Note: the PDK is modified. The flow below ran on IHP SG13G2 with a modified .lib file, in which the cells' delays, pin capacitances and power were randomly rescaled. The results are therefore not those of the original IHP SG13G2. The other PDK files (.lef, .gds, wire RC) are unchanged.

File: config.mk
export PLATFORM = ihp-sg13g2
export DESIGN_NAME = key_debouncer
export DESIGN_NICKNAME = d
export VERILOG_FILES = /design/src/rtl/key_debouncer_pkg.sv /design/src/rtl/key_debounce_channel.sv /design/src/rtl/key_debouncer.sv
export SDC_FILE = /design/constraint.sdc
export NUM_CORES = 1
export LEC_CHECK = 0
export BUFFER_PORTS_ARGS = -buffer_cell sg13g2_buf_2
export CELL_PAD_IN_SITES_DETAIL_PLACEMENT = 2
export CELL_PAD_IN_SITES_GLOBAL_PLACEMENT = 2
export CORE_UTILIZATION = 40
export DETAILED_ROUTE_END_ITERATION = 8
export LIB_FILES = /design/modified/sg13g2_stdcell_typ_1p20V_25C.lib
export PLACE_DENSITY = 0.85
export RECOVER_POWER = 25
export SYNTH_ARGS = -nofsm -noshare
export SYNTH_HDL_FRONTEND = slang
export SYNTH_SLANG_ARGS = --single-unit
File: constraint.sdc
create_clock -name CLOCK_50 -period 2 [get_ports CLOCK_50]
set_input_delay 0.2 -clock CLOCK_50 [delete_from_list [all_inputs] [get_ports CLOCK_50]]
set_output_delay 0.2 -clock CLOCK_50 [all_outputs]
set_load 0.01 [all_outputs]
File: src/rtl/key_debouncer_pkg.sv
// Shared types, default timing constants and width helpers for the KEY debouncer.
package key_debouncer_pkg;

  localparam int unsigned CLK_HZ              = 50_000_000;
  localparam int unsigned DEBOUNCE_MS         = 20;
  localparam int unsigned DEBOUNCE_CYCLES_DEF = (CLK_HZ / 1000) * DEBOUNCE_MS;

  typedef enum logic [1:0] {
    REP_IDLE   = 2'd0,
    REP_DELAY  = 2'd1,
    REP_PERIOD = 2'd2
  } rep_state_t;

  // Counter width for a modulus n, never narrower than one bit.
  function automatic int unsigned cnt_width(input int unsigned n);
    return (n < 2) ? 1 : $clog2(n);
  endfunction

  function automatic int unsigned max_u(input int unsigned a, input int unsigned b);
    return (a > b) ? a : b;
  endfunction

endpackage

File: src/rtl/key_debounce_channel.sv
// One key: synchronizer, debounce counter, press/release strobes and, with
// KEY_DEBOUNCER_AUTOREPEAT_EN defined, an auto-repeat FSM.
module key_debounce_channel
  import key_debouncer_pkg::*;
#(
  parameter int unsigned SYNC_STAGES     = 2,
  parameter int unsigned DEBOUNCE_CYCLES = DEBOUNCE_CYCLES_DEF,
  parameter int unsigned REPEAT_DELAY    = 25_000_000,
  parameter int unsigned REPEAT_PERIOD   = 5_000_000
) (
  input  logic clk_i,
  input  logic rst_ni,
  input  logic key_n_i,
  output logic pressed_o,
  output logic press_pulse_o,
  output logic release_pulse_o
);

  localparam int unsigned      CNT_W    = cnt_width(DEBOUNCE_CYCLES);
  localparam logic [CNT_W-1:0] CNT_LAST = CNT_W'(DEBOUNCE_CYCLES - 1);

  logic [SYNC_STAGES-1:0] sync_q, sync_d;
  logic [CNT_W-1:0]       cnt_q, cnt_d;
  logic                   stable_q, stable_d;
  logic                   press_q, press_d;
  logic                   release_q, release_d;
  logic                   raw_c, accept_press_c, accept_release_c, rep_fire_c;

  // Synchronize, then accept a new level only after it persists for the full window.
  always_comb begin : debounce
    sync_d           = {sync_q[SYNC_STAGES-2:0], key_n_i};
    raw_c            = ~sync_q[SYNC_STAGES-1];
    cnt_d            = '0;
    stable_d         = stable_q;
    accept_press_c   = 1'b0;
    accept_release_c = 1'b0;
    if (raw_c != stable_q) begin
      if (cnt_q == CNT_LAST) begin
        stable_d         = raw_c;
        accept_press_c   = raw_c;
        accept_release_c = ~raw_c;
      end else begin
        cnt_d = cnt_q + CNT_W'(1);
      end
    end
  end

  always_comb begin : pulses
    press_d   = accept_press_c | rep_fire_c;
    release_d = accept_release_c;
  end

  always_ff @(posedge clk_i or negedge rst_ni) begin
    if (!rst_ni) begin
      sync_q    <= '1;
      cnt_q     <= '0;
      stable_q  <= 1'b0;
      press_q   <= 1'b0;
      release_q <= 1'b0;
    end else begin
      sync_q    <= sync_d;
      cnt_q     <= cnt_d;
      stable_q  <= stable_d;
      press_q   <= press_d;
      release_q <= release_d;
    end
  end

`ifdef KEY_DEBOUNCER_AUTOREPEAT_EN
  localparam int unsigned REP_W = cnt_width(max_u(REPEAT_DELAY, REPEAT_PERIOD));

  rep_state_t       rep_state_q, rep_state_d;
  logic [REP_W-1:0] rep_cnt_q, rep_cnt_d;

  always_ff @(posedge clk_i or negedge rst_ni) begin
    if (!rst_ni) begin
      rep_state_q <= REP_IDLE;
      rep_cnt_q   <= '0;
    end else begin
      rep_state_q <= rep_state_d;
      rep_cnt_q   <= rep_cnt_d;
    end
  end

  // A release overrides everything, so no repeat strobe lands on the release cycle.
  always_comb begin : repeat_fsm
    rep_state_d = rep_state_q;
    rep_cnt_d   = rep_cnt_q;
    rep_fire_c  = 1'b0;
    if (accept_release_c) begin
      rep_state_d = REP_IDLE;
      rep_cnt_d   = '0;
    end else begin
      case (rep_state_q)
        REP_IDLE: begin
          if (accept_press_c) begin
            rep_state_d = REP_DELAY;
            rep_cnt_d   = '0;
          end
        end
        REP_DELAY: begin
          if (rep_cnt_q == REP_W'(REPEAT_DELAY - 1)) begin
            rep_fire_c  = 1'b1;
            rep_state_d = REP_PERIOD;
            rep_cnt_d   = '0;
          end else begin
            rep_cnt_d = rep_cnt_q + REP_W'(1);
          end
        end
        REP_PERIOD: begin
          if (rep_cnt_q == REP_W'(REPEAT_PERIOD - 1)) begin
            rep_fire_c = 1'b1;
            rep_cnt_d  = '0;
          end else begin
            rep_cnt_d = rep_cnt_q + REP_W'(1);
          end
        end
        default: begin
          rep_state_d = REP_IDLE;
          rep_cnt_d   = '0;
        end
      endcase
    end
  end
`else
  logic unused_repeat_cfg;
  assign unused_repeat_cfg = ^{REPEAT_DELAY, REPEAT_PERIOD};
  assign rep_fire_c        = 1'b0;
`endif

  assign pressed_o       = stable_q;
  assign press_pulse_o   = press_q;
  assign release_pulse_o = release_q;

endmodule

File: src/rtl/key_debouncer.sv
// Debounces the active-low board KEYs into clean levels and press/release strobes.
// Define KEY_DEBOUNCER_AUTOREPEAT_EN to add auto-repeat press strobes.
module key_debouncer
  import key_debouncer_pkg::*;
#(
  parameter int unsigned N_KEYS          = 4,
  parameter int unsigned SYNC_STAGES     = 2,
  parameter int unsigned DEBOUNCE_CYCLES = DEBOUNCE_CYCLES_DEF,
  parameter int unsigned REPEAT_DELAY    = 25_000_000,
  parameter int unsigned REPEAT_PERIOD   = 5_000_000
) (
  input  logic              CLOCK_50,
  input  logic              reset_n,
  input  logic [N_KEYS-1:0] key_n,
  output logic [N_KEYS-1:0] pressed,
  output logic [N_KEYS-1:0] press_pulse,
  output logic [N_KEYS-1:0] release_pulse
);

  for (genvar k = 0; k < N_KEYS; k++) begin : g_key
    key_debounce_channel #(
      .SYNC_STAGES    (SYNC_STAGES),
      .DEBOUNCE_CYCLES(DEBOUNCE_CYCLES),
      .REPEAT_DELAY   (REPEAT_DELAY),
      .REPEAT_PERIOD  (REPEAT_PERIOD)
    ) u_chan (
      .clk_i          (CLOCK_50),
      .rst_ni         (reset_n),
      .key_n_i        (key_n[k]),
      .pressed_o      (pressed[k]),
      .press_pulse_o  (press_pulse[k]),
      .release_pulse_o(release_pulse[k])
    );
  end

endmodule

File: ihp-sg13g2_excerpts/config.mk
# Some lines of ihp-sg13g2/config.mk
# The design's config.mk overrides what is set with ?=.
export DONT_USE_CELLS += \
sg13g2_lgcp_1 \
sg13g2_sighold \
sg13g2_slgcp_1 \
sg13g2_dfrbp_2
export MIN_ROUTING_LAYER    ?= Metal2
export MAX_ROUTING_LAYER    ?= Metal5
File: ihp-sg13g2_excerpts/tech.lef
# Some lines of ihp-sg13g2/lef/sg13g2_tech.lef
LAYER Metal2
  TYPE ROUTING ;
  DIRECTION VERTICAL ;
  PITCH 0.48 ;
  WIDTH 0.20 ;
END Metal2
LAYER Metal3
  TYPE ROUTING ;
  DIRECTION HORIZONTAL ;
  PITCH 0.42 ;
  WIDTH 0.20 ;
END Metal3
LAYER Metal4
  TYPE ROUTING ;
  DIRECTION VERTICAL ;
  PITCH 0.48 ;
  WIDTH 0.20 ;
END Metal4
LAYER Metal5
  TYPE ROUTING ;
  DIRECTION HORIZONTAL ;
  PITCH 0.42 ;
  WIDTH 0.20 ;
END Metal5
# Some lines of ihp-sg13g2/lef/sg13g2_stdcell.lef
SITE CoreSite
  CLASS CORE ;
  SIZE 0.48 BY 3.78 ;
END CoreSite
File: ihp-sg13g2_excerpts/setRC.tcl
# Some lines of ihp-sg13g2/setRC.tcl
# Resistance in kohm and capacitance in pF, per um of wire. Final timing uses extracted values instead.
set_layer_rc -layer Metal2 -resistance 2.53519E-03 -capacitance 1.69121E-04
set_layer_rc -layer Metal3 -resistance 1.54329E-03 -capacitance 1.82832E-04
set_layer_rc -layer Metal4 -resistance 6.31424E-04 -capacitance 1.66454E-04
set_layer_rc -layer Metal5 -resistance 6.84051E-04 -capacitance 8.57431E-05
set_wire_rc -signal -resistance 2.07259E-03 -capacitance 1.73072E-04
set_wire_rc -clock -resistance 2.48603E-03 -capacitance 1.44812E-04
File: ihp-sg13g2_excerpts/modified/cells.lib
/* modified .lib (not the original values) */
/* Excerpt of the modified library that the flow read. It holds, for a selection of cell families,
   the type with the most total area after synthesis. Some cells of the worst setup path after
   layout are included. Some of that path's arcs have their delay table, with only the index points
   near the path's slews and loads. The other tables are samples, cut to their first index points.
   Other cells, attributes and tables are omitted. */
/* /design/modified/sg13g2_stdcell_typ_1p20V_25C.lib (modified) */
library (sg13g2_stdcell_typ_1p20V_25C) {
  delay_model : table_lookup;
  capacitive_load_unit (1,pf);
  leakage_power_unit : "1pW";
  time_unit : "1ns";
  voltage_unit : "1V";
  nom_voltage : 1.2;
  power_lut_template (POWER_7x7ds1) {
    variable_1 : input_transition_time;
    variable_2 : total_output_net_capacitance;
  }
  lu_table_template (TIMING_DELAY_7x7ds1) {
    variable_1 : input_net_transition;
    variable_2 : total_output_net_capacitance;
  }
  power_lut_template (passive_POWER_7x1ds1) {
    variable_1 : input_transition_time;
  }
  cell (sg13g2_a21oi_1) {
    area : 9.072;
    cell_leakage_power : 62.9624;
    pin (Y) {
      direction : "output";
      function : "!((A1*A2)+B1)";
      max_capacitance : 0.3;
      timing () {
        related_pin : "A2";
        timing_sense : negative_unate;
        timing_type : combinational;
        cell_rise (TIMING_DELAY_7x7ds1) {
          index_1 ("0.0186, 0.0966, 0.174");
          index_2 ("0.001, 0.0234");
          values ( \
            "0.0961546, 0.326289", \
            "0.145468, 0.384365", \
            "0.175238, 0.433083" \
          );
        }
      }
    }
    pin (A1) {
      direction : "input";
      capacitance : 0.00226044;
    }
    pin (A2) {
      direction : "input";
      capacitance : 0.00228712;
    }
    pin (B1) {
      direction : "input";
      capacitance : 0.00215872;
    }
  }
  cell (sg13g2_and4_1) {
    area : 14.5152;
    cell_leakage_power : 85.069;
    pin (X) {
      direction : "output";
      function : "(A*B*C*D)";
      max_capacitance : 0.3;
      timing () {
        related_pin : "A";
        timing_sense : positive_unate;
        timing_type : combinational;
        cell_rise (TIMING_DELAY_7x7ds1) {
          index_1 ("0.0186, 0.0966");
          index_2 ("0.001, 0.0234, 0.039");
          values ( \
            "0.19912, 0.344137, 0.423881", \
            "0.251755, 0.397973, 0.477575" \
          );
        }
      }
    }
    pin (A) {
      direction : "input";
      capacitance : 0.00229868;
    }
    pin (B) {
      direction : "input";
      capacitance : 0.00242092;
    }
    pin (C) {
      direction : "input";
      capacitance : 0.00241645;
    }
    pin (D) {
      direction : "input";
      capacitance : 0.00242418;
    }
  }
  cell (sg13g2_buf_1) {
    area : 7.2576;
    cell_leakage_power : 78.3251;
    pin (X) {
      direction : "output";
      function : "A";
      max_capacitance : 0.3;
      timing () {
        related_pin : "A";
        timing_sense : positive_unate;
        timing_type : combinational;
        cell_rise (TIMING_DELAY_7x7ds1) {
          index_1 ("0.0186, 0.0966, 0.174");
          index_2 ("0.001, 0.0234");
          values ( \
            "0.0839945, 0.194882", \
            "0.140227, 0.252195", \
            "0.175402, 0.288617" \
          );
        }
      }
    }
    pin (A) {
      direction : "input";
      capacitance : 0.00230866;
    }
  }
  cell (sg13g2_dfrbpq_1) {
    area : 48.9888;
    cell_leakage_power : 270.573;
    pin (Q) {
      direction : "output";
      function : "IQ";
      max_capacitance : 0.3;
      timing () {
        related_pin : "CLK";
        timing_sense : non_unate;
        timing_type : rising_edge;
        cell_rise (TIMING_DELAY_7x7ds1) {
          index_1 ("0.0186, 0.0966, 0.174");
          index_2 ("0.0234, 0.039");
          values ( \
            "0.221556, 0.264872", \
            "0.259702, 0.303134", \
            "0.28525, 0.328671" \
          );
        }
      }
    }
    pin (CLK) {
      direction : "input";
      capacitance : 0.00254811;
      internal_power () {
        rise_power (passive_POWER_7x1ds1) {
          index_1 ("0.0186, 0.0966, 0.174");
          values ( \
            "0.0165702, 0.0159907, 0.0160303" \
          );
        }
      }
    }
    pin (D) {
      direction : "input";
      capacitance : 0.00130605;
    }
    pin (RESET_B) {
      direction : "input";
      capacitance : 0.00467973;
    }
    ff (IQ,IQN) {
      clear : "RESET_B'";
      clocked_on : "CLK";
      next_state : "D";
    }
  }
  cell (sg13g2_inv_1) {
    area : 5.4432;
    cell_leakage_power : 27.7214;
    pin (Y) {
      direction : "output";
      function : "!(A)";
      max_capacitance : 0.3;
      timing () {
        related_pin : "A";
        timing_sense : negative_unate;
        timing_type : combinational;
        cell_rise (TIMING_DELAY_7x7ds1) {
          index_1 ("0.0186, 0.0966, 0.174");
          index_2 ("0.001, 0.0234, 0.039");
          values ( \
            "0.0199478, 0.08235, 0.124293", \
            "0.0386384, 0.123558, 0.167172", \
            "0.0479755, 0.156199, 0.2049" \
          );
        }
      }
    }
    pin (A) {
      direction : "input";
      capacitance : 0.00203589;
    }
  }
  cell (sg13g2_mux2_1) {
    area : 18.144;
    cell_leakage_power : 125.633;
    pin (X) {
      direction : "output";
      function : "(!S*A0)+(S*A1)";
      max_capacitance : 0.3;
      timing () {
        related_pin : "A0";
        timing_sense : positive_unate;
        timing_type : combinational;
        cell_rise (TIMING_DELAY_7x7ds1) {
          index_1 ("0.0186, 0.0966");
          index_2 ("0.001, 0.0234");
          values ( \
            "0.132974, 0.251837", \
            "0.192748, 0.312171" \
          );
        }
      }
    }
    pin (A0) {
      direction : "input";
      capacitance : 0.00239127;
    }
    pin (A1) {
      direction : "input";
      capacitance : 0.00248076;
    }
    pin (S) {
      direction : "input";
      capacitance : 0.00434327;
    }
  }
  cell (sg13g2_nand4_1) {
    area : 10.8864;
    cell_leakage_power : 41.2073;
    pin (Y) {
      direction : "output";
      function : "!(A*B*C*D)";
      max_capacitance : 0.3;
      timing () {
        related_pin : "D";
        timing_sense : negative_unate;
        timing_type : combinational;
        cell_fall (TIMING_DELAY_7x7ds1) {
          index_1 ("0.0966, 0.174, 0.3294");
          index_2 ("0.001, 0.0234, 0.039");
          values ( \
            "0.198005, 0.527773, 0.751469", \
            "0.23023, 0.570454, 0.795129", \
            "0.277532, 0.644307, 0.874632" \
          );
        }
      }
    }
    pin (A) {
      direction : "input";
      capacitance : 0.00252651;
    }
    pin (B) {
      direction : "input";
      capacitance : 0.0026491;
    }
    pin (C) {
      direction : "input";
      capacitance : 0.00266558;
    }
    pin (D) {
      direction : "input";
      capacitance : 0.00263942;
    }
  }
  cell (sg13g2_nor2_1) {
    area : 7.2576;
    cell_leakage_power : 59.7049;
    pin (Y) {
      direction : "output";
      function : "!(A+B)";
      max_capacitance : 0.3;
      timing () {
        related_pin : "A";
        timing_sense : negative_unate;
        timing_type : combinational;
        cell_rise (TIMING_DELAY_7x7ds1) {
          index_1 ("0.0186, 0.0966");
          index_2 ("0.001, 0.0234, 0.039");
          values ( \
            "0.0469816, 0.193667, 0.29422", \
            "0.0734839, 0.228525, 0.329416" \
          );
        }
      }
      internal_power () {
        related_pin : "B";
        rise_power (POWER_7x7ds1) {
          index_1 ("0.0186, 0.0966, 0.174");
          index_2 ("0.001, 0.0234");
          values ( \
            "0.00405789, 0.00481687", \
            "0.00390635, 0.00435673", \
            "0.00418627, 0.00431655" \
          );
        }
      }
    }
    pin (A) {
      direction : "input";
      capacitance : 0.0022501;
    }
    pin (B) {
      direction : "input";
      capacitance : 0.0021601;
    }
  }
  cell (sg13g2_o21ai_1) {
    area : 9.072;
    cell_leakage_power : 70.9184;
    pin (Y) {
      direction : "output";
      function : "!((A1+A2)*B1)";
      max_capacitance : 0.3;
      timing () {
        related_pin : "A1";
        timing_sense : negative_unate;
        timing_type : combinational;
        cell_rise (TIMING_DELAY_7x7ds1) {
          index_1 ("0.0186, 0.0966, 0.174");
          index_2 ("0.001, 0.0234, 0.039");
          values ( \
            "0.0875624, 0.292951, 0.433589", \
            "0.124906, 0.335402, 0.47641", \
            "0.149188, 0.371732, 0.513257" \
          );
        }
      }
    }
    pin (A1) {
      direction : "input";
      capacitance : 0.00262981;
    }
    pin (A2) {
      direction : "input";
      capacitance : 0.00260567;
    }
    pin (B1) {
      direction : "input";
      capacitance : 0.00250351;
    }
  }
  cell (sg13g2_or3_1) {
    area : 12.7008;
    cell_leakage_power : 93.8807;
    pin (X) {
      direction : "output";
      function : "(A+B+C)";
      max_capacitance : 0.3;
      timing () {
        related_pin : "A";
        timing_sense : positive_unate;
        timing_type : combinational;
        cell_fall (TIMING_DELAY_7x7ds1) {
          index_1 ("0.3294, 0.6408, 1.263");
          index_2 ("0.001, 0.0234");
          values ( \
            "0.390516, 0.540782", \
            "0.46167, 0.623972", \
            "0.546698, 0.733135" \
          );
        }
      }
      timing () {
        related_pin : "B";
        timing_sense : positive_unate;
        timing_type : combinational;
        cell_fall (TIMING_DELAY_7x7ds1) {
          index_1 ("0.0186, 0.0966, 0.174");
          index_2 ("0.001, 0.0234");
          values ( \
            "0.242122, 0.383848", \
            "0.295354, 0.437586", \
            "0.334849, 0.480071" \
          );
        }
      }
    }
    pin (A) {
      direction : "input";
      capacitance : 0.00179002;
    }
    pin (B) {
      direction : "input";
      capacitance : 0.00174406;
    }
    pin (C) {
      direction : "input";
      capacitance : 0.00165813;
    }
  }
  cell (sg13g2_xnor2_1) {
    area : 14.5152;
    cell_leakage_power : 81.8021;
    pin (Y) {
      direction : "output";
      function : "!(A^B)";
      max_capacitance : 0.3;
      timing () {
        related_pin : "A";
        timing_sense : non_unate;
        timing_type : combinational;
        cell_rise (TIMING_DELAY_7x7ds1) {
          index_1 ("0.0186, 0.0966, 0.174");
          index_2 ("0.001, 0.0234, 0.039");
          values ( \
            "0.0750666, 0.257253, 0.381359", \
            "0.113074, 0.301645, 0.426253", \
            "0.136685, 0.339986, 0.465671" \
          );
        }
      }
      internal_power () {
        related_pin : "B";
        rise_power (POWER_7x7ds1) {
          index_1 ("0.0186, 0.0966");
          index_2 ("0.001, 0.0234, 0.039");
          values ( \
            "0.0147161, 0.014655, 0.0143211", \
            "0.0140923, 0.014384, 0.0143131" \
          );
        }
      }
    }
    pin (A) {
      direction : "input";
      capacitance : 0.00460987;
    }
    pin (B) {
      direction : "input";
      capacitance : 0.00417241;
    }
  }
}
Results with the modified .lib:
# Use of the excerpt's cells after synthesis
# synth_cell_usage
cell_type	n	area_um2
dfrbpq_1	100	4898.9
xnor2_1	39	566.1
nor2_1	69	500.8
nand4_1	26	283.0
buf_1	27	196.0
inv_1	36	196.0
mux2_1	10	181.4
and4_1	8	116.1
or3_1	9	114.3
o21ai_1	12	108.9
a21oi_1	11	99.8
types not in the excerpt (16)	150	1631.1
all cells	497	8892.4

# Worst setup path after layout, arc by arc
# With extracted wires. A load is pins plus wire; the timer also models wire resistance, so a delay can differ from the table's value at that load.
# layout_path_start
path_type	reg-to-reg
launch_clk_at_ns	0.5586
# layout_arcs
cell_type	arc	edges	wire_delay_in_ns	input_slew_ns	output_load_pF	cell_delay_ns	t_out_ns
dfrbpq_1	CLK -> Q	rise -> rise	0.0000	0.0593	0.0264	0.2497	0.8083
nand4_1	D -> Y	rise -> fall	0.0004	0.1131	0.0151	0.4143	1.2230
or3_1	A -> X	fall -> fall	0.0002	0.3618	0.0198	0.5249	1.7481
or3_1	B -> X	fall -> fall	0.0002	0.1737	0.0057	0.3653	2.1137
a21oi_1	A2 -> Y	fall -> rise	0.0000	0.0867	0.0051	0.1827	2.2965
# layout_capture
t_arrival_ns	2.2965
required_time_ns	2.4150
setup_slack_ns	0.1185

Results with the modified .lib:
==> impl_metrics.py <==
metrics = {
    "placed_design": {
        "post-place-cells": 517,
        "pre_cts_ws_ns": 0.05516,
        "place_congestion": 0.4598,
        "hpwl_um": 11110,
        "io_buffers": 17,
    },
    "critical_path": {
        "reg2reg_slack_ns": 0.12,
        "critPathMaxFanout": 6,
        "criticalPathCategory": "reg2reg",
        "slowest_delay_ns": 0.52,
        "crit_start": "g_key[3].u_chan.cnt_q[7]",
        "critical_path_required_ns": 2.42,
        "rr_startpoint": "g_key[3].u_chan.cnt_q[7]",
        "critPathArrivalTime_ns": 2.30,
        "critPathLaunchType": "flip-flop",
        "crit_path_end_kind": "flip-flop",
        "crit_slowest_cell": "or3_1",
        "crit_chain": "nand4_1 -> or3_1 -> or3_1 -> a21oi_1",
        "cpMostUsedCell": "or3_1",
    },
    "detailed_routing": {
        "ant_nets": 0,
        "wl_per_cell_um": 27.94,
        "vias": 3640,
        "first_pass_iters": 4,
        "drt_iter0_markers": 176,
        "viasPerCell": 6.523,
        "drc_errors": 0,
        "wl_um": 15590,
    },
    "timing": {
        "slew_violations": 0,
        "relSlewSlack_pct": 82.28,
        "hold_violations": 0,
        "drv_fanout": 1,
        "finalSetupViolations": 0,
        "worst_pin_slew_ns": 0.4442,
        "fin_ws_ns": 0.1185,
        "timing.final.crit_share_pct": 94.07,
        "layout_min_cycle_time_ns": 1.881,
        "skew_ns": 0.004797,
        "setup_tns_ns": 0,
        "timing.fmax_ghz": 0.5315,
    },
    "run_status": {
        "status": "finished, violations left",
        "violations": "max-fanout violations",
    },
    "final_layout": {
        "area_delta_synth_final_pct": 12.94,
        "nets": 554,
        "final_common_cell": "dfrbpq_1",
        "fillers": 1380,
        "stdcell_count": 558,
        "drive_gt1_share_pct": 8.781,
        "layout_common_cells": "dfrbpq_1, nor2_1, buf_1",
        "final_core_util_pct": 45.78,
        "n_antenna_cell": 0,
    },
    "clock_tree": {
        "insertion_delay_ns": 0.56,
        "cts_tree": "built",
        "htree_levels": 4,
        "cts_root_buffer": "buf_8",
        "numCtsBuffers": 17,
        "clk_path_buf_depth": 2,
        "clock-sinks": 100,
        "clk_pin_slew_worst_paths_ns": 0.06,
    },
    "floorplan": {
        "die_width_um": 184.1,
        "initial_utilization_pct": 40.54,
        "num_io_pins": 18,
        "core.rowCount": 39,
        "die_h_um": 184.1,
        "core_area_um2": 21940,
        "dieArea_um2": 33890,
        "nWellTaps": 0,
    },
    "run": {
        "maxCapViolCount": 0,
    },
    "yosys": {
        "synth.area.top_cells": "dfrbpq_1, xnor2_1, nor2_1",
        "synthesis.area_um2": 8892,
        "synthCells": 497,
        "synthMuxAreaShare_pct": 2.040,
        "synth-compound-area-share_pct": 2.795,
        "ys_seq_area_share_pct": 55.09,
        "synthDistinctLibCells": 27,
        "yosys.area.top_type": "dfrbpq_1",
        "syn-num-nets": 503,
        "synth.top_cell.area_share_pct": 55.09,
        "avgSynthCellArea_um2": 17.89,
        "synthSimpleGateAreaFrac_pct": 24.44,
        "synth_comb_area_leader": "simple AND/OR/NAND/NOR gates",
        "ys_warn_count": 1,
        "synth_xor_area_share_pct": 10.12,
        "ys_seq_elements": 100,
    },
    "hold_path": {
        "worstHoldStart": "g_key[0].u_chan.sync_q[0]",
        "hp-class": "reg2reg",
    },
    "power_and_ir_drop": {
        "power.leakage_uw": 0.4214,
        "pwr_density_cell_nw_per_um2": 679.8,
        "worst_ir_drop_vdd_mv": 12.13,
        "post-layout-total-power_uw": 6827,
    },
    "grt": {
        "grt_max_degree": 17,
        "first_global_vias": 3931,
        "grt_first_pass_wirelength_um": 25560,
        "antenna_found_initial": 0,
        "grt.total_usage_pct": 6.545,
        "overflow": 0,
    },
}
## state kept, by name (all words and copies together) (netlist names)
signal,flops
g_key.u_chan.release_pulse_o,4
g_key.u_chan.press_pulse_o,4
g_key.u_chan.cnt_q,80
g_key.u_chan.pressed_o,4
g_key.u_chan.sync_q,8
## power breakdown
part           internal [µW]  switching [µW]
sequential              4060            18.5
clock                   2060             591
combinational           48.0            49.4
total                   6170             659
## metal layers
| metal | global-route usage, % | routed length [µm] | vias to the layer above |
|---|---|---|---|
| Metal5 | 0 | 0 | - |
| Metal4 | 0.06623 | 181 | 0 |
| Metal3 | 8.979 | 5968 | 34 |
| Metal2 | 18.17 | 9443 | 1720 |
| Metal1 | - | - | 1886 |
## metrics by stage
stage	hold slack (ns)	cell area, µm²
after floorplan	0.1832	8892
after global placement	0.1835	9052
after detailed placement	0.1849	9052
after CTS	0.2024	9992
after global routing	0.2129	10040
final	0.2018	10040
## path summary, 6_finish.rpt
path                       cells after the start                         to
max                                            4  g_key[3].u_chan.cnt_q[18]
max in group asynchronous                      4   g_key[1].u_chan.cnt_q[7]
max reg2reg                                    4  g_key[3].u_chan.cnt_q[18]
min reg2reg                                    0  g_key[0].u_chan.sync_q[1]
min                                            0  g_key[0].u_chan.sync_q[1]
min in group asynchronous                      2  g_key[2].u_chan.cnt_q[13]
## synthesized netlist by cell type
library cell	instances
buf_4	2
dfrbpq_1	100
nor3_1	25
nor4_1	25
nand4_1	26
and2_1	7
a21o_1	2
o21ai_1	12
inv_1	36
a21oi_1	11
nand3b_1	3
nor2_1	69
or3_1	9
xnor2_1	39
and4_1	8
buf_2	5
buf_8	1
nand3_1	20
buf_1	27
nor4_2	3
or2_1	3
mux2_1	10
and3_1	7
or4_1	4
a21oi_2	1
xor2_1	23
nand2_1	19
## worst max-delay path: cells and delay by family (launching register included)
kind	cells	cell delay, ns
AO/OA/AOI/OAI	1	0.18
flip-flops	1	0.25
AND/OR/NAND/NOR	3	1.30
## logic make-up after synthesis
logic type | after synthesis
AOI/OAI and AO/OA | 26
xor gates and xnor gates | 62
buffers and inverters | 71
DFF | 100
muxes | 10
and+or+nand+nor | 228
## final cells by class
cell class              count  area, µm²  share of cell area [%]
flip-flops and latches    100       4899                   48.78
multi-input cells         326       3520                   35.05
clock buffers              29      858.2                   8.546
repair buffers             67      569.7                   5.673
inverters                  36      196.0                   1.951
## what timing repair did
item,CTS,global route
endpoints found under the setup margin,0,25
hold buffers,5,0
endpoints found under the hold margin,5,0
setup buffers,0,7
gates resized for setup,0,4
No activity file was read; power rests on OpenSTA's default activity.
